File: config.mk
export PLATFORM = ihp-sg13g2
export DESIGN_NAME = speaker_arbiter
export DESIGN_NICKNAME = d
export VERILOG_FILES = /design/src/rtl/spk_pkg.sv /design/src/rtl/spk_tone_gen.sv /design/src/rtl/speaker_arbiter.sv
export SDC_FILE = /design/constraint.sdc
export NUM_CORES = 1
export LEC_CHECK = 0
export CAP_MARGIN = 5
export CORE_MARGIN = 18
export CORE_UTILIZATION = 40
export CTS_BUF_LIST = sg13g2_buf_4 sg13g2_buf_8 sg13g2_buf_16
export DETAILED_ROUTE_END_ITERATION = 7
export DONT_BUFFER_PORTS = 1
export PLACE_DENSITY_LB_ADDON = 0.3
export REMOVE_ABC_BUFFERS = 1
export SLEW_MARGIN = 40
export SYNTH_ARGS = -nofsm -noshare
export SYNTH_HDL_FRONTEND = slang
export SYNTH_SLANG_ARGS = --single-unit
export TNS_END_PERCENT = 50
File: constraint.sdc
create_clock -name clk -period 2.1 [get_ports clk]
set_input_delay 0.21 -clock clk [delete_from_list [all_inputs] [get_ports clk]]
set_output_delay 0.21 -clock clk [all_outputs]
set_load 0.1 [all_outputs]
File: src/rtl/spk_pkg.sv
// Purpose : shared codes, FSM state type and half-period table for the speaker arbiter.
// Latency : n/a (constants and a pure combinational function).
// Backpressure: n/a.
// Contents: note codes, octave codes, mode codes, arb_state_t, hp_of(note, oct).
package spk_pkg;

  localparam logic [2:0] N_SPACE = 3'd0;
  localparam logic [2:0] N_DO    = 3'd1;
  localparam logic [2:0] N_RE    = 3'd2;
  localparam logic [2:0] N_MI    = 3'd3;
  localparam logic [2:0] N_FA    = 3'd4;
  localparam logic [2:0] N_SO    = 3'd5;
  localparam logic [2:0] N_LA    = 3'd6;
  localparam logic [2:0] N_SI    = 3'd7;

  // Any octave code other than these two plays the middle octave.
  localparam logic [1:0] OCT_LOW  = 2'b10;
  localparam logic [1:0] OCT_HIGH = 2'b01;

  localparam logic [2:0] MODE_FREE   = 3'b001;
  localparam logic [2:0] MODE_AUTO   = 3'b010;
  localparam logic [2:0] MODE_STUDY  = 3'b100;
  localparam logic [2:0] MODE_RECORD = 3'b011;
  localparam logic [2:0] MODE_ADJUST = 3'b101;
  localparam logic [2:0] MODE_READ   = 3'b111;

  // Wide enough for the low-octave "do" (381680 cycles).
  localparam int HP_BITS = 19;

  typedef enum logic [1:0] {
    S_IDLE = 2'd0,
    S_PLAY = 2'd1,
    S_GAP  = 2'd2
  } arb_state_t;

  // Half-period in clk cycles at 100 MHz; the space note yields 0.
  function automatic logic [HP_BITS-1:0] hp_of(input logic [2:0] note, input logic [1:0] oct);
    logic [HP_BITS-1:0] mid;
    mid = '0;
    case (note)
      N_DO:    mid = 19'd190840;
      N_RE:    mid = 19'd170068;
      N_MI:    mid = 19'd151515;
      N_FA:    mid = 19'd143266;
      N_SO:    mid = 19'd127551;
      N_LA:    mid = 19'd113636;
      N_SI:    mid = 19'd101214;
      default: mid = '0;
    endcase
    if (oct == OCT_LOW)       return mid << 1;
    else if (oct == OCT_HIGH) return mid >> 1;
    else                      return mid;
  endfunction

endpackage

File: src/rtl/spk_tone_gen.sv
// Purpose : square-wave generator; toggles speaker every hp cycles while enabled.
// Latency : first toggle hp edges after en rises; en low clears speaker on the next edge.
// Backpressure: none; free-running whenever en is high.
// Ports: clk, rst (sync, active-high), hp (half-period in cycles), en, speaker.
module spk_tone_gen #(
  parameter int HP_W = 19
) (
  input  logic            clk,
  input  logic            rst,
  input  logic [HP_W-1:0] hp,
  input  logic            en,
  output logic            speaker
);

  logic [HP_W-1:0] tone_cnt;

  always_ff @(posedge clk) begin
    if (rst) begin
      tone_cnt <= '0;
      speaker  <= 1'b0;
    end else if (!en) begin
      tone_cnt <= '0;
      speaker  <= 1'b0;
    end else if (tone_cnt == hp - HP_W'(1)) begin
      tone_cnt <= '0;
      speaker  <= ~speaker;
    end else begin
      tone_cnt <= tone_cnt + HP_W'(1);
    end
  end

endmodule

File: src/rtl/speaker_arbiter.sv
// Purpose : grants the single speaker to one of five note sources (mode mask + fixed priority), holds and gaps notes, makes the tone.
// Latency : 1 cycle from candidate request to grant; owner switch only after MIN_HOLD (mode change exits at once).
// Backpressure: level-based; losing or early-changing requesters simply wait, nothing is queued.
// Ports: clk, rst, mode, req, note_i, oct_i -> grant, busy, cur_note, cur_oct, speaker.
// Build option: define SPK_ARTIC_GAP_EN to insert GAP_CYC silent cycles between notes; otherwise PLAY exits straight to IDLE.
module speaker_arbiter
  import spk_pkg::*;
#(
  parameter int N_REQ    = 5,
  parameter int MIN_HOLD = 10_000_000,
  parameter int GAP_CYC  = 2_000_000,
  parameter int HP_W     = 19
) (
  input  logic                 clk,
  input  logic                 rst,
  input  logic [2:0]           mode,
  input  logic [N_REQ-1:0]     req,
  input  logic [3*N_REQ-1:0]   note_i,
  input  logic [2*N_REQ-1:0]   oct_i,
  output logic [N_REQ-1:0]     grant,
  output logic                 busy,
  output logic [2:0]           cur_note,
  output logic [1:0]           cur_oct,
  output logic                 speaker
);

  localparam int IDX_W  = (N_REQ > 1) ? $clog2(N_REQ) : 1;
  localparam int HOLD_W = $clog2(MIN_HOLD + 1);
  localparam int GAP_W  = (GAP_CYC > 1) ? $clog2(GAP_CYC) : 1;

`ifdef SPK_ARTIC_GAP_EN
  localparam arb_state_t PLAY_EXIT = S_GAP;
`else
  localparam arb_state_t PLAY_EXIT = S_IDLE;
`endif

  arb_state_t        state, state_nxt;
  logic [2:0]        mode_q;
  logic [HOLD_W-1:0] hold_cnt;
  logic [GAP_W-1:0]  gap_cnt;
  logic [IDX_W-1:0]  own_idx;
  logic [N_REQ-1:0]  elig, cand, above;
  logic [IDX_W-1:0]  win_idx;
  logic [2:0]        win_note, own_note;
  logic [1:0]        win_oct, own_oct;
  logic              own_cand, any_cand, mode_chg, hold_done, release_ok;

  always_comb begin
    elig = '0;
    case (mode)
      MODE_FREE:   elig[0] = 1'b1;
      MODE_AUTO:   elig[1] = 1'b1;
      MODE_STUDY:  begin elig[2] = 1'b1; elig[0] = 1'b1; end
      MODE_RECORD: begin elig[3] = 1'b1; elig[0] = 1'b1; end
      MODE_READ:   elig[3] = 1'b1;
      MODE_ADJUST: elig[4] = 1'b1;
      default:     elig = '0;
    endcase
  end

  // Upward scan so the highest-index candidate is the last writer and wins.
  // The same loop pulls out the current owner's live request for the release test.
  always_comb begin
    cand     = '0;
    above    = '0;
    win_idx  = '0;
    win_note = N_SPACE;
    win_oct  = '0;
    own_note = N_SPACE;
    own_oct  = '0;
    own_cand = 1'b0;
    for (int k = 0; k < N_REQ; k++) begin
      cand[k] = req[k] & elig[k] & (note_i[3*k +: 3] != N_SPACE);
      if (cand[k]) begin
        win_idx  = IDX_W'(k);
        win_note = note_i[3*k +: 3];
        win_oct  = oct_i[2*k +: 2];
      end
      above[k] = cand[k] && (k > int'(own_idx));
      if (IDX_W'(k) == own_idx) begin
        own_note = note_i[3*k +: 3];
        own_oct  = oct_i[2*k +: 2];
        own_cand = cand[k];
      end
    end
  end

  assign any_cand  = |cand;
  assign mode_chg  = (mode != mode_q);
  assign hold_done = (hold_cnt == HOLD_W'(MIN_HOLD));
  // Before the hold expires none of these may cut the note short.
  assign release_ok = hold_done &&
                      (!own_cand || (own_note != cur_note) || (own_oct != cur_oct) || (|above));

  always_ff @(posedge clk) begin
    if (rst) state <= S_IDLE;
    else     state <= state_nxt;
  end

  always_comb begin
    state_nxt = state;
    case (state)
      S_IDLE:  if (any_cand) state_nxt = S_PLAY;
      S_PLAY:  if (mode_chg || release_ok) state_nxt = PLAY_EXIT;
      S_GAP:   if (!mode_chg && (gap_cnt == GAP_W'(GAP_CYC - 1))) state_nxt = S_IDLE;
      default: state_nxt = S_IDLE;
    endcase
  end

  always_ff @(posedge clk) begin
    if (rst) begin
      mode_q   <= '0;
      hold_cnt <= '0;
      gap_cnt  <= '0;
      own_idx  <= '0;
      cur_note <= N_SPACE;
      cur_oct  <= '0;
    end else begin
      mode_q <= mode;
      case (state)
        S_IDLE: begin
          gap_cnt <= '0;
          if (any_cand) begin
            own_idx  <= win_idx;
            cur_note <= win_note;
            cur_oct  <= win_oct;
            hold_cnt <= '0;
          end
        end
        S_PLAY: begin
          gap_cnt <= '0;
          if (!hold_done) hold_cnt <= hold_cnt + HOLD_W'(1);
        end
        S_GAP: begin
          // A mode change restarts the silence so the new mode gets a clean gap.
          if (mode_chg || (gap_cnt == GAP_W'(GAP_CYC - 1))) gap_cnt <= '0;
          else                                             gap_cnt <= gap_cnt + GAP_W'(1);
        end
        default: gap_cnt <= '0;
      endcase
    end
  end

  always_comb begin
    grant = '0;
    if (state == S_PLAY) grant[own_idx] = 1'b1;
  end

  assign busy = (state != S_IDLE);

  spk_tone_gen #(
    .HP_W (HP_W)
  ) u_tone (
    .clk     (clk),
    .rst     (rst),
    .hp      (HP_W'(hp_of(cur_note, cur_oct))),
    .en      (state == S_PLAY),
    .speaker (speaker)
  );

endmodule

### Word-level counts from Yosys, hierarchy flattened

Index checks and enable logic that the tools add are counted.

| cells by class | value |
|---|---|
| $add $sub $neg | 4 |
| $lt $le $gt $ge | 6 |
| equality and inequality tests | 31 |
| mux-type cells | 47 |
| bitwise gates (word level) | 13 |
| reduce and logical (&&, ||, !) cells | 33 |

Operator list:

| cell | count |
|---|---|
| one-hot mux 18 bit (7 select lines) | 1 |
| 2-to-1 mux 24 bit | 2 |
| one-hot mux 24 bit (2 select lines) | 1 |
| 2-to-1 mux 3 bit | 13 |
| 2-to-1 mux 19 bit | 2 |
| 2-to-1 mux 2 bit | 13 |
| adder 24 x 1 -> 24 bit (second input constant) | 1 |
| equality test 24 bit (second input constant) | 1 |
| adder 21 x 1 -> 21 bit (second input constant) | 1 |
| equality test 21 bit (second input constant) | 1 |
| equality test 3 bit (second input constant) | 7 |
| adder 19 x 1 -> 19 bit (second input constant) | 1 |
| equality test 19 bit | 1 |
| subtractor 19 x 1 -> 19 bit (second input constant) | 1 |
| nonzero test 3 bit | 5 |
| equality test 3 x 2 -> 1 bit (second input constant) | 4 |
| 2-to-1 mux 1 bit | 12 |
| bitwise AND 1 bit | 10 |
| OR reduction 3 bit | 3 |
| inequality test 2 bit (second input constant) | 4 |
| logical AND 1 bit | 7 |
| equality test 2 x 3 -> 1 bit (first input constant) | 2 |
| equality test 3 x 1 -> 1 bit (second input constant) | 2 |
| greater-than comparator 2 x 3 -> 1 bit (first input constant) | 2 |
| other kinds (24) | 37 |

| word-level totals | value |
|---|---|
| flip-flop bits (word level) | 78 |
| bits of input ports | 35 |
| output and inout bits | 12 |
| logic and storage cells | 143 |

### Longest topological paths before layout

Gate-level depths: netlist (run 1).

| depth | value |
|---|---|
| word-level depth | 18 |
| gate-level depth with buffers | 12 |
| mapped depth without buffers | 8 |

### Cells and area by module

From an unflattened synthesis (run 1), not the netlist that was laid out.

| second synthesis, totals | value |
|---|---|
| cells, all modules | 630 |
| area, all modules | 8840.8 um^2 |

By module, submodules not included:

| module | times used | cells each | area an instance (um^2) |
|---|---|---|---|
| speaker_arbiter | 1 | 451 | 5988.7 |
| spk_tone_gen | 1 | 179 | 2852.1 |

### Worst setup path before layout (run 1)

OpenSTA, ideal clock, no wires.

| path | value |
|---|---|
| path kind | reg-to-reg |
| start | register cur_note[1] |
| end | register u_tone.tone_cnt[16] |
| data arrival time | 1.793 ns |
| required time | 1.980 ns |
| slack | 0.187 ns |
| cell stages (with the launch flop) | 13 |
| period minus slack after synthesis | 1.913 ns |
| cell sequence | dfrbpq_1 buf_16 or2_2 buf_8 nand2_2 a221oi_1 xor2_1 and4_1 nand4_1 o21ai_1 buf_8 buf_16 nor2_2 |

| between the ends | value |
|---|---|
| word-level cells in the longest chain between the ends | 7 |
| elaborated cells between the ends (all ways) | 13 |
| those cells by class | 1 x add/sub; 8 x eq/ne; 3 x mux; 1 x reduce/logical |

RTL lines:

| element | line | source |
|---|---|---|
| start: declaration | speaker_arbiter.sv:22 | `output logic [2:0] cur_note,` |
| start signal: assignment | speaker_arbiter.sv:125 | `cur_note <= win_note;` |
| equality test 3 bit, or another cell as far along | spk_pkg.sv:40 | `case (note)` |
| one-hot mux 18 bit (7 select lines) (*) | spk_pkg.sv:40 |  |
| 2-to-1 mux 19 bit | spk_pkg.sv:51 | `else if (oct == OCT_HIGH) return mid >> 1;` |
| 2-to-1 mux 19 bit (*) | spk_pkg.sv:50 | `if (oct == OCT_LOW) return mid << 1;` |
| subtractor 19 x 1 -> 19 bit (*) | spk_tone_gen.sv:24 | `end else if (tone_cnt == hp - HP_W'(1)) begin` |
| equality test 19 bit (*) | spk_tone_gen.sv:24 |  |
| OR reduction 3 bit (no source line) (*) | n/a |  |
| end signal: assignment | spk_tone_gen.sv:28 | `tone_cnt <= tone_cnt + HP_W'(1);` |
| end: declaration | spk_tone_gen.sv:15 | `logic [HP_W-1:0] tone_cnt;` |

Mark *: on every way between the ends. The rest lies on a longest branch, timed or not.
A chain may end at the register's enable or synchronous reset.

### Worst setup path in the final report (run 1)

| path | value |
|---|---|
| start | register cur_oct[0] |
| end | register u_tone.tone_cnt[18] |

| between the ends | value |
|---|---|
| word-level cells in the longest chain between the ends | 6 |
| elaborated cells between the ends (all ways) | 7 |
| those cells by class | 1 x add/sub; 3 x eq/ne; 2 x mux; 1 x reduce/logical |

RTL lines:

| element | line | source |
|---|---|---|
| start: declaration | speaker_arbiter.sv:23 | `output logic [1:0] cur_oct,` |
| start signal: assignment | speaker_arbiter.sv:126 | `cur_oct <= win_oct;` |
| equality test 2 x 1 -> 1 bit | spk_pkg.sv:51 |  |
| 2-to-1 mux 19 bit | spk_pkg.sv:51 |  |
| 2-to-1 mux 19 bit (*) | spk_pkg.sv:50 |  |
| subtractor 19 x 1 -> 19 bit (*) | spk_tone_gen.sv:24 |  |
| equality test 19 bit (*) | spk_tone_gen.sv:24 |  |
| OR reduction 3 bit (no source line) (*) | n/a |  |

Marks and branches as above.

==> results of run 1 <==
==> critical path, delay by kind of cell (launching register included) <==
| family | cells | cell delay [ps] |
|---|---|---|
| buf+inv | 4 | 510 |
| simple gates | 5 | 510 |
| compound gates | 2 | 410 |
| flops | 1 | 240 |
| xor+xnor | 1 | 160 |
==> through the flow <==
stage          setup WS (ps)  std cells
2_1_floorplan           -539        606
3_3_place_gp             195        664
3_5_place_dp             132        664
4_1_cts                 90.9        673
5_1_grt                 2.18        674
6_report                 152        674
==> cells by family after synthesis <==
| logic type | share of synthesized area |
|---|---|
| and+or+nand+nor | 0.318 |
| buffers and inverters | 0.101 |
| other | 0.000825 |
| DFF | 0.312 |
| AOI/OAI and AO/OA | 0.126 |
| muxes | 0.0400 |
| xor gates and xnor gates | 0.102 |
==> flip-flops by register name, indices dropped and copies added (netlist names) <==
name / flops
hold_cnt: 24
u_tone.tone_cnt: 19
cur_note: 3
mode_q: 3
own_idx: 3
cur_oct: 2
state: 1
u_tone.speaker: 1
==> routing by layer <==
layer | wire (µm) | vias up | part of all wire
Metal4 | 740 | 4 | 0.043
Metal5 | 14 | - | 0.00082
Metal2 | 8940 | 1943 | 0.52
Metal3 | 7390 | 141 | 0.43
Metal1 | - | 2221 | -
==> power breakdown <==
part	total [mW]	internal, mW	switching, mW
registers	1.49	1.47	0.0194
logic	0.465	0.174	0.291
clock network	0.591	0.316	0.274
==> layout make-up <==
type                       count  share of cell area
sequential                    56               0.302
inverter                      21              0.0130
tie                           56              0.0447
clock buffer                   9              0.0233
multi-input combinational    473               0.567
timing repair buffer          59              0.0501
==> cell usage in the layout, fill, tap and decap left out, drive strengths merged <==
cell type,instances
mux4,4
xor2,36
a21o,6
and4,8
nand3,24
nor4,18
or3,3
nor2b,22
xnor2,26
and3,13
inv,21
nand2,32
or2,13
dfrbpq,56
buf,68
nand3b,4
nor3,20
o21ai,28
a22oi,16
a221oi,22
nand4,13
tiehi,56
a21oi,31
nor2,79
mux2,11
nand2b,27
and2,17
==> repair_timing <==
item,4_1_cts,5_1_grt
gates resized for setup,0,3
setup buffers,0,1
endpoints found under the setup margin,0,16
==> worst paths after layout <==
check,to,cells past startpoint
setup reg to reg,u_tone.tone_cnt[18]$_SDFF_PP0_,12
hold reg to reg,hold_cnt[21]$_SDFFE_PP0P_,2
setup / recovery,u_tone.tone_cnt[18]$_SDFF_PP0_,12
hold / removal,cur_note[1]$_SDFFE_PP0P_,1
==> metrics.log, run 1 <==
[metrics] outcome: finished clean
[metrics] initial antenna violation count: 0
[metrics] starting density of the core: 0.414
[metrics] First DRT Iteration DRCs: approximately 330
[metrics] register area: between 2000 and 3000 µm²
[metrics] clock tree root driver cell: sg13g2_buf_8
[metrics] vias in the first global route: ~4,400
[metrics] diode insertion count for antenna repair: 0
[metrics] post-route standard cell area excluding fillers: a little over 9000 µm²
[metrics] library cell with the highest instance count after synthesis: sg13g2_nor2_1
[metrics] post-synth cell types: 40
[metrics] setup repair after global routing missed its margin: no
[metrics] detailed placement HPWL: roughly 14,000 µm
[metrics] max-fanout violation count: 0
[metrics] transition time at the pin with the least slew margin: between 400 and 500 ps
[metrics] Port Buffer Count: 0
[metrics] Metal3 layer usage reported by global route: 0.107
[metrics] Power Density: around 280 nW/µm²
[metrics] Tmin final: 1950 ps
[metrics] Area contributors post-synth: sg13g2_dfrbpq_1, sg13g2_xor2_1, sg13g2_nor2_1
[metrics] via density per instance: roughly 6.4
[metrics] final hold violation count: 0
[metrics] max_cap viols: 0
[metrics] GR Util Metal4: 0.00119
[metrics] worst hold slack: about 81 ps
[metrics] H-tree depth: 3
[metrics] standard-cell row count: 38
[metrics] CTS tree: done
[metrics] grt Metal2 use: 0.177
[metrics] Max FO, Critical Path: 8
[metrics] Setup crit end kind: flop
[metrics] worst hold start: rst
[metrics] critical path's slowest cell: sg13g2_a221oi_1
[metrics] horizontal die dimension: approximately 180 µm
[metrics] final worst-path cycle share: 0.928
[metrics] launch instance of the worst register-to-register path: cur_oct[0]$_SDFFE_PP0P_
[metrics] commonest cells in the synthesized netlist: sg13g2_nor2_1, sg13g2_dfrbpq_1, sg13g2_xor2_1
[metrics] Avg WL per Cell: 25.3 µm
[metrics] post-layout utilization of the core: 0.428
[metrics] clock-pin slew on the worst setup and hold paths: roughly 40 ps
[metrics] Worst setup SP type: flop
[metrics] Slew Limit Headroom: 0.809
[metrics] library cell appearing most often on the critical path: sg13g2_buf_1
[metrics] # hold bufs at CTS: 0
[metrics] Worst-Skew Late Latency: roughly 180 ps
[metrics] first-pass GRT wire length: between 20,000 and 30,000 µm
[metrics] Residual DRC: 0
[metrics] FF+latch count, synth: 56
[metrics] maximum frequency from static timing analysis: ~500 MHz
[metrics] cell taking the most area after synthesis: sg13g2_dfrbpq_1
[metrics] clock buffer count from CTS: 9
[metrics] post-layout power: about 2.5 mW
[metrics] cell count after synthesis: ~600
[metrics] worst clock skew on the final layout: between 5 and 6 ps
[metrics] min-delay worst type: primary input to flop
[metrics] final net count: roughly 700
[metrics] fill cell count: approximately 1,300
[metrics] Final setup violation count: 0
[metrics] pin count of the biggest net entering global routing: 19
[metrics] number of clock sinks seen by CTS: 56
[metrics] fraction of synthesized cell area taken by the top area cell type: 0.312
[metrics] via total after detailed routing: 4,309
[metrics] global-route total usage across every layer: 0.0693
[metrics] portion of the post-synthesis area used by sequential elements: 0.312
[metrics] largest incremental delay on the critical path: 290 ps
[metrics] kind of critical path: flop to flop
[metrics] Most Crowded Layer GR: Metal2
[metrics] layout-stage area growth over the synthesis result: 3.40%
[metrics] post-route antenna net violation count: 0
[metrics] final estimated routing congestion in global placement: ~0.46
[metrics] core footprint: between 20,000 and 25,000 µm²
[metrics] dominant synthesized flop cell: sg13g2_dfrbpq_1
[metrics] setup TNS after final layout: 0 ps
[metrics] Chip Height: between 150 and 200 µm
[metrics] Post-Synthesis Cell Area: 8790 µm²
[metrics] Well-Tap Cells: 0
[metrics] Worst IR Drop VDD: approximately 2200 µV
[metrics] maximum buffer depth of the clock tree: 2
[metrics] reg-to-reg slack, setup: between 150 and 200 ps
[metrics] worst setup path start: cur_oct[0]$_SDFFE_PP0P_
[metrics] die footprint: between 30,000 and 40,000 µm²
[metrics] GRT overflow: 0
[metrics] Data required, critical path: about 2200 ps
[metrics] Slew Viols, Final: 0
[metrics] average cell area after synthesis: 14.7 µm²
[metrics] share of post-route cells with drive strength above 1: 0.0801
[metrics] number of detailed-routing iterations run before antenna repair: 5
[metrics] Crit path arrival time: 2020 ps
[metrics] yosys warns: 1
[metrics] instance area at placement: about 8900 µm²
[metrics] Leakage Power: 783 nW
[metrics] area taken by multi-input logic gates: 5160 µm²
[metrics] wirelength, routed: 17,100 µm
[metrics] Ports: between 40 and 50
[metrics] critical-path cell list: buf_1 > buf_1 > nand2b_1 > nand3_1 > a221oi_1 > xnor2_1 > and3_1 > nand4_1 > o21ai_1 > buf_2 > buf_4 > nor2_1
(Power assumes the default switching activity.)
==> run 2: changes to the inputs <==
Settings changed: CORE_UTILIZATION 40 to 60.
==> metrics.log, run 2 (synthesis gave the netlist of run 1 again) <==
[metrics] starting density of the core: 0.623 (+0.209)
[metrics] final hold violation count: 0 (unchanged)
[metrics] Power Density: 257 nW/µm² (-8.1%)
[metrics] Slew Limit Headroom: 0.813 (+0.00391)
[metrics] share of post-route cells with drive strength above 1: 0.0837 (+0.00359)
[metrics] initial antenna violation count: 0 (unchanged)
[metrics] pin count of the biggest net entering global routing: 19 (unchanged)
[metrics] Residual DRC: 0 (unchanged)
[metrics] via total after detailed routing: 4,473 (+3.8%)
[metrics] reg-to-reg slack, setup: 130 ps (-20 ps)
[metrics] maximum buffer depth of the clock tree: 2 (unchanged)
[metrics] most common cell after layout, fill and taps aside: sg13g2_nor2_1
[metrics] via density per instance: 6.69 (+4.6%)
[metrics] max_cap viols: 0 (unchanged)
[metrics] Final setup violation count: 0 (unchanged)
[metrics] Crit path arrival time: 2080 ps (+60 ps)
[metrics] transition time at the pin with the least slew margin: 468 ps (-9.80 ps)
[metrics] relative contribution of combinational cells to total power: 0.202 (+0.019)
[metrics] worst hold slack: 28.3 ps (-52.8 ps)
[metrics] leading cell types in the layout, fill and taps excluded: sg13g2_nor2_1, sg13g2_dfrbpq_1, sg13g2_tiehi, sg13g2_buf_1, sg13g2_xor2_1
[metrics] R2R cell count: 10 (-2)
[metrics] Max FO, Critical Path: 8 (unchanged)
[metrics] number of clock sinks seen by CTS: 56 (unchanged)
[metrics] register with the highest flop count: hold_cnt
[metrics] post-route standard cell area excluding fillers: 8990 µm² (-1.1%)
[metrics] setup repair after global routing missed its margin: no
[metrics] Leakage Power: 350 nW (-55%)
[metrics] Worst-Skew Late Latency: 230 ps (+50 ps)
[metrics] Chip Height: 157 µm (-15%)
[metrics] wirelength, routed: 16,200 µm (-5.4%)
[metrics] clock tree root driver cell: sg13g2_buf_4
[metrics] Ports: 47 (unchanged)
[metrics] H-tree depth: 3 (unchanged)
[metrics] Port Buffer Count: 0 (unchanged)
[metrics] clock network fraction of total power: 0.158 (-0.074)
[metrics] WHS Path Cells: 1 (unchanged)
[metrics] horizontal die dimension: 157 µm (-15%)
[metrics] outcome: finished clean
[metrics] standard-cell row count: 31 (-18%)
[metrics] core footprint: 14,100 µm² (-34%)
[metrics] detailed placement HPWL: 13,000 µm (-3.8%)
[metrics] First DRT Iteration DRCs: 336 (+3.4%)
[metrics] clock-pin slew on the worst setup and hold paths: 50 ps (about the same)
[metrics] diode insertion count for antenna repair: 0 (unchanged)
[metrics] kind of critical path: flop to flop
[metrics] Data required, critical path: 2210 ps (+40 ps)
[metrics] vias in the first global route: 4,332 (-1.3%)
[metrics] min-delay worst type: primary input to flop
[metrics] final estimated routing congestion in global placement: 0.528 (+14%)
[metrics] Avg WL per Cell: 24.1 µm (-4.7%)
[metrics] sequential power share: 0.640 (+0.055)
[metrics] layout-stage area growth over the synthesis result: 2.25%
[metrics] smallest setup slack after layout: 127 ps (-24.6 ps)
[metrics] die footprint: 24,700 µm² (-27%)
[metrics] maximum frequency from static timing analysis: 507 MHz (-1.2%)
[metrics] internal power: 1.79 mW (-8.3%)
[metrics] Slew Viols, Final: 0 (unchanged)
[metrics] clock buffer count from CTS: 9 (unchanged)
[metrics] switching share of total power: 0.223 (-0.00739)
[metrics] Setup crit end kind: flop
[metrics] net switching power of the design: 514 µW (-12%)
[metrics] largest registers ranked by flip-flop count: hold_cnt (24), u_tone.tone_cnt (19)
[metrics] final worst-path cycle share: 0.939 (+0.0117)
[metrics] Worst setup SP type: flop
[metrics] final net count: 706 (-0.70%)
[metrics] CTS tree: done
[metrics] Worst IR Drop VDD: 3030 µV (+38%)
[metrics] instance area at placement: 8840 µm² (-0.23%)
[metrics] first-pass GRT wire length: 26,600 µm (-4.0%)
[metrics] max-fanout violation count: 0 (unchanged)
[metrics] number of flip-flops under the largest register name: 24 (unchanged)
[metrics] pre-CTS setup slack: 159 ps (+26.5 ps)
[metrics] global-route total usage across every layer: 0.0916 (+0.0223)
[metrics] Well-Tap Cells: 0 (unchanged)
[metrics] post-layout utilization of the core: 0.637 (+0.209)
[metrics] post-route antenna net violation count: 0 (unchanged)
[metrics] number of detailed-routing iterations run before antenna repair: 4 (-1)
[metrics] GRT overflow: 0 (unchanged)
[metrics] Tmin final: 1970 ps (+24.6 ps)
[metrics] worst clock skew on the final layout: 5.47 ps (+0.220 ps)
-- run 2: changes by cell type in the layout (fill, tap and decap cells not counted), sizes merged --
| cell | change |
|---|---|
| buf | -6 |
| dlygate4sd3 | +1 |
-- run 2: path summary, 6_finish.rpt --
check | end | start
worst min register to register | hold_cnt[21]$_SDFFE_PP0P_ | hold_cnt[21]$_SDFFE_PP0P_
worst max-delay path | u_tone.tone_cnt[7]$_SDFF_PP0_ | cur_note[2]$_SDFFE_PP0P_
worst max register to register | u_tone.tone_cnt[7]$_SDFF_PP0_ | cur_note[2]$_SDFFE_PP0P_
worst min-delay path | hold_cnt[1]$_SDFFE_PP0P_ | rst
-- run 2: layout make-up --
type	instances	area, µm²
multi-input cells	473	5160
fillers	750	5130
flip-flops and latches	56	2740
repair buffers	54	435
tie cells	56	406
clock buffers	9	131
inverters	21	118
-- run 2: worst max-delay path: stages, from the launching register on --
cell	delay, ps
sg13g2_dfrbpq_1	270
sg13g2_buf_1	180
sg13g2_buf_2	170
sg13g2_mux2_1	180
sg13g2_a221oi_1	180
sg13g2_xnor2_1	150
sg13g2_nor4_2	120
sg13g2_nand4_1	160
sg13g2_o21ai_1	180
sg13g2_buf_1	190
sg13g2_nor2_1	70
-- run 2: metal layers --
layer	track usage	wire length (µm)	vias to the layer above
Metal3	0.142	6920	238
Metal5	0.000879	51	-
Metal2	0.233	8090	2021
Metal1	-	-	2210
Metal4	0.000743	1090	4
-- run 2: through the flow --
step                power (mW)  setup TNS (ps)  std cells
floorplan                 1.84          -10060        606
global placement          1.94               0        659
detailed placement        1.95               0        659
CTS                       2.31               0        668
global route              2.40               0        669
finish                    2.31               0        669
-- run 2: timing repair --
action | CTS | global route
endpoints found under the hold margin | 0 | 2
gates resized for setup | 0 | 3
hold buffers | 0 | 1
endpoints found under the setup margin | 0 | 5
setup buffers | 0 | 0
-- run 2: power groups by stage --
| stage | combinational [mW] | clock [mW] | sequential (mW) |
|---|---|---|---|
| after floorplan | 0.289 | 0 | 1.55 |
| after global placement | 0.446 | 0 | 1.50 |
| after detailed placement | 0.450 | 0 | 1.50 |
| after CTS | 0.452 | 0.383 | 1.48 |
| after global routing | 0.505 | 0.420 | 1.48 |
| final | 0.465 | 0.366 | 1.48 |
==> run 3: changes to the inputs <==
Settings changed: PLACE_DENSITY set to 0.77, PLACE_DENSITY_LB_ADDON 0.3 to not set.
==> metrics.log, run 3 (synthesis gave the netlist of run 1 again) <==
[metrics] starting density of the core: 0.623 (unchanged)
[metrics] global-route total usage across every layer: 0.0965 (+0.00481)
[metrics] cell family contributing the most delay on the critical path: simple AND/OR/NAND/NOR gates
[metrics] First DRT Iteration DRCs: 380 (+13%)
[metrics] layout-stage area growth over the synthesis result: 2.56%
[metrics] H-tree depth: 3 (unchanged)
[metrics] Worst-Skew Late Latency: 230 ps (about the same)
[metrics] Avg WL per Cell: 25.0 µm (+3.7%)
[metrics] worst hold start: rst
[metrics] min-delay worst type: primary input to flop
[metrics] setup TNS after final layout: 0 ps (unchanged)
[metrics] worst setup path start: cur_note[1]$_SDFFE_PP0P_
[metrics] Port Buffer Count: 0 (unchanged)
[metrics] Max FO, Critical Path: 8 (unchanged)
[metrics] kind of critical path: flop to flop
[metrics] Residual DRC: 0 (unchanged)
[metrics] number of flip-flops under the largest register name: 24 (unchanged)
[metrics] total routed wire length on the Metal2 layer: 8770 µm (+8.5%)
[metrics] post-layout utilization of the core: 0.639 (+0.00193)
[metrics] clock-pin slew on the worst setup and hold paths: 50 ps (about the same)
[metrics] register with the highest flop count: hold_cnt
[metrics] max_cap viols: 0 (unchanged)
[metrics] max-fanout violation count: 0 (unchanged)
[metrics] fill cell count: 769 (+2.5%)
[metrics] Data required, critical path: 2210 ps (about the same)
[metrics] first-pass GRT wire length: 28,100 µm (+5.6%)
[metrics] number of clock sinks seen by CTS: 56 (unchanged)
[metrics] Slew Viols, Final: 0 (unchanged)
[metrics] area taken by multi-input logic gates: 5150 µm² (about the same)
[metrics] final estimated routing congestion in global placement: 0.614 (+16%)
[metrics] clock buffer count from CTS: 9 (unchanged)
[metrics] detailed placement HPWL: 13,600 µm (+4.6%)
[metrics] final worst-path cycle share: 0.916 (-0.0236)
[metrics] CTS tree: done
[metrics] leading cell types in the layout, fill and taps excluded: sg13g2_nor2_1, sg13g2_dfrbpq_1, sg13g2_tiehi, sg13g2_buf_1, sg13g2_xor2_1
[metrics] outcome: finished clean
[metrics] Slew Limit Headroom: 0.807 (-0.00653)
[metrics] Chip Height: 157 µm (unchanged)
[metrics] register area: 2740 µm² (unchanged)
[metrics] routed wire length on Metal4: 1190 µm (+8.4%)
[metrics] wirelength, routed: 16,800 µm (+4.3%)
[metrics] die footprint: 24,700 µm² (unchanged)
[metrics] critical-path cell list: buf_8 > buf_1 > nor2b_2 > nor2_1 > nor4_2 > xnor2_1 > nor4_1 > nand4_1 > o21ai_1 > buf_2 > nor2_2
[metrics] reg-to-reg slack, setup: 180 ps (+50 ps)
[metrics] Ports: 47 (unchanged)
[metrics] post-layout power: 2.33 mW (+0.89%)
[metrics] core footprint: 14,100 µm² (unchanged)
[metrics] vias in the first global route: 4,557 (+5.2%)
[metrics] Power Density: 258 nW/µm² (+0.58%)
[metrics] final hold violation count: 0 (unchanged)
[metrics] standard-cell row count: 31 (unchanged)
[metrics] Worst setup SP type: flop
[metrics] initial antenna violation count: 0 (unchanged)
[metrics] share of post-route cells with drive strength above 1: 0.0832 (-0.000498)
[metrics] Final setup violation count: 0 (unchanged)
[metrics] Tmin final: 1920 ps (-49.5 ps)
[metrics] Metal3 routed wirelength: 6860 µm (-0.90%)
[metrics] via total after detailed routing: 4,480 (+0.16%)
[metrics] Well-Tap Cells: 0 (unchanged)
[metrics] Leakage Power: 345 nW (-1.3%)
[metrics] Crit path arrival time: 2040 ps (-40 ps)
[metrics] maximum frequency from static timing analysis: 520 MHz (+2.6%)
[metrics] transition time at the pin with the least slew margin: 485 ps (+16.4 ps)
[metrics] launch instance of the worst register-to-register path: cur_note[1]$_SDFFE_PP0P_
[metrics] largest incremental delay on the critical path: 250 ps (-20 ps)
[metrics] setup repair after global routing missed its margin: no
[metrics] post-route antenna net violation count: 0 (unchanged)
[metrics] Worst IR Drop VDD: 2840 µV (-6.3%)
[metrics] pin count of the biggest net entering global routing: 19 (unchanged)
[metrics] horizontal die dimension: 157 µm (unchanged)
[metrics] critical path's slowest cell: sg13g2_dfrbpq_1
[metrics] most common cell after layout, fill and taps aside: sg13g2_nor2_1
[metrics] GRT overflow: 0 (unchanged)
[metrics] diode insertion count for antenna repair: 0 (unchanged)
[metrics] final net count: 710 (+0.57%)
[metrics] maximum buffer depth of the clock tree: 2 (unchanged)
[metrics] Setup crit end kind: flop
[metrics] number of detailed-routing iterations run before antenna repair: 5 (+1)
[metrics] worst clock skew on the final layout: 8.40 ps (+2.94 ps)
[metrics] clock tree root driver cell: sg13g2_buf_4
[metrics] largest registers ranked by flip-flop count: hold_cnt (24), u_tone.tone_cnt (19)
[metrics] sum of buffers and inverters on the critical path: 3 (unchanged)
[metrics] via density per instance: 6.66 (-0.44%)
run 3: changes by cell type in the layout (fill, tap and decap cells not counted), sizes merged:
| cell | previous run | this run |
|---|---|---|
| buf | 62 | 66 |
run 3: area by class of cell:
type / instances / area share
inverters: 21 / 0.0131
multi-input cells: 473 / 0.572
repair buffers: 58 / 0.0517
tie cells: 56 / 0.0451
flip-flops and latches: 56 / 0.304
clock buffers: 9 / 0.0145
run 3: through the flow:
stage	setup slack (ps)	cells	cell area, µm²	hold WS [ps]
2_1_floorplan	-539	606	8420	263
4_1_cts	131	672	9000	17.5
3_3_place_gp	176	663	8870	272
3_5_place_dp	138	663	8870	271
6_report	177	673	9020	31.4
5_1_grt	19.4	673	9020	5.50
run 3: what timing repair did:
item	4_1_cts	5_1_grt
hold buffers	0	1
endpoints found under the setup margin	0	12
gates resized for setup	0	2
setup buffers	0	0
hold endpoints to repair	0	1
run 3: path summary, 6_finish.rpt:
path                                    end  cells past startpoint
max          u_tone.tone_cnt[12]$_SDFF_PP0_                     11
min                 own_idx[1]$_SDFFE_PP0P_                      1
max reg2reg  u_tone.tone_cnt[12]$_SDFF_PP0_                     11
min reg2reg       hold_cnt[21]$_SDFFE_PP0P_                      2
run 3: routing by layer:
layer / vias to the layer above / part of all wire / track usage
Metal2: 2021 / 0.52 / 0.248
Metal4: 4 / 0.070 / 0.00781
Metal1: 2223 / - / -
Metal5: - / 0.0015 / 0
Metal3: 232 / 0.41 / 0.143
run 3: worst register-to-register path: cells and delay by family, from the launching register on:
| kind | cells | stage delay [ps] |
|---|---|---|
| AO/OA/AOI/OAI | 1 | 180 |
| XOR/XNOR | 1 | 100 |
| buffers and inverters | 3 | 430 |
| flip-flops | 1 | 250 |
| AND/OR/NAND/NOR | 6 | 850 |
run 3: where the power goes:
group | internal, mW | total (mW) | switching (mW)
clock | 0.159 | 0.380 | 0.222
combinational | 0.176 | 0.472 | 0.296
sequential | 1.46 | 1.48 | 0.0173
total | 1.79 | 2.33 | 0.535
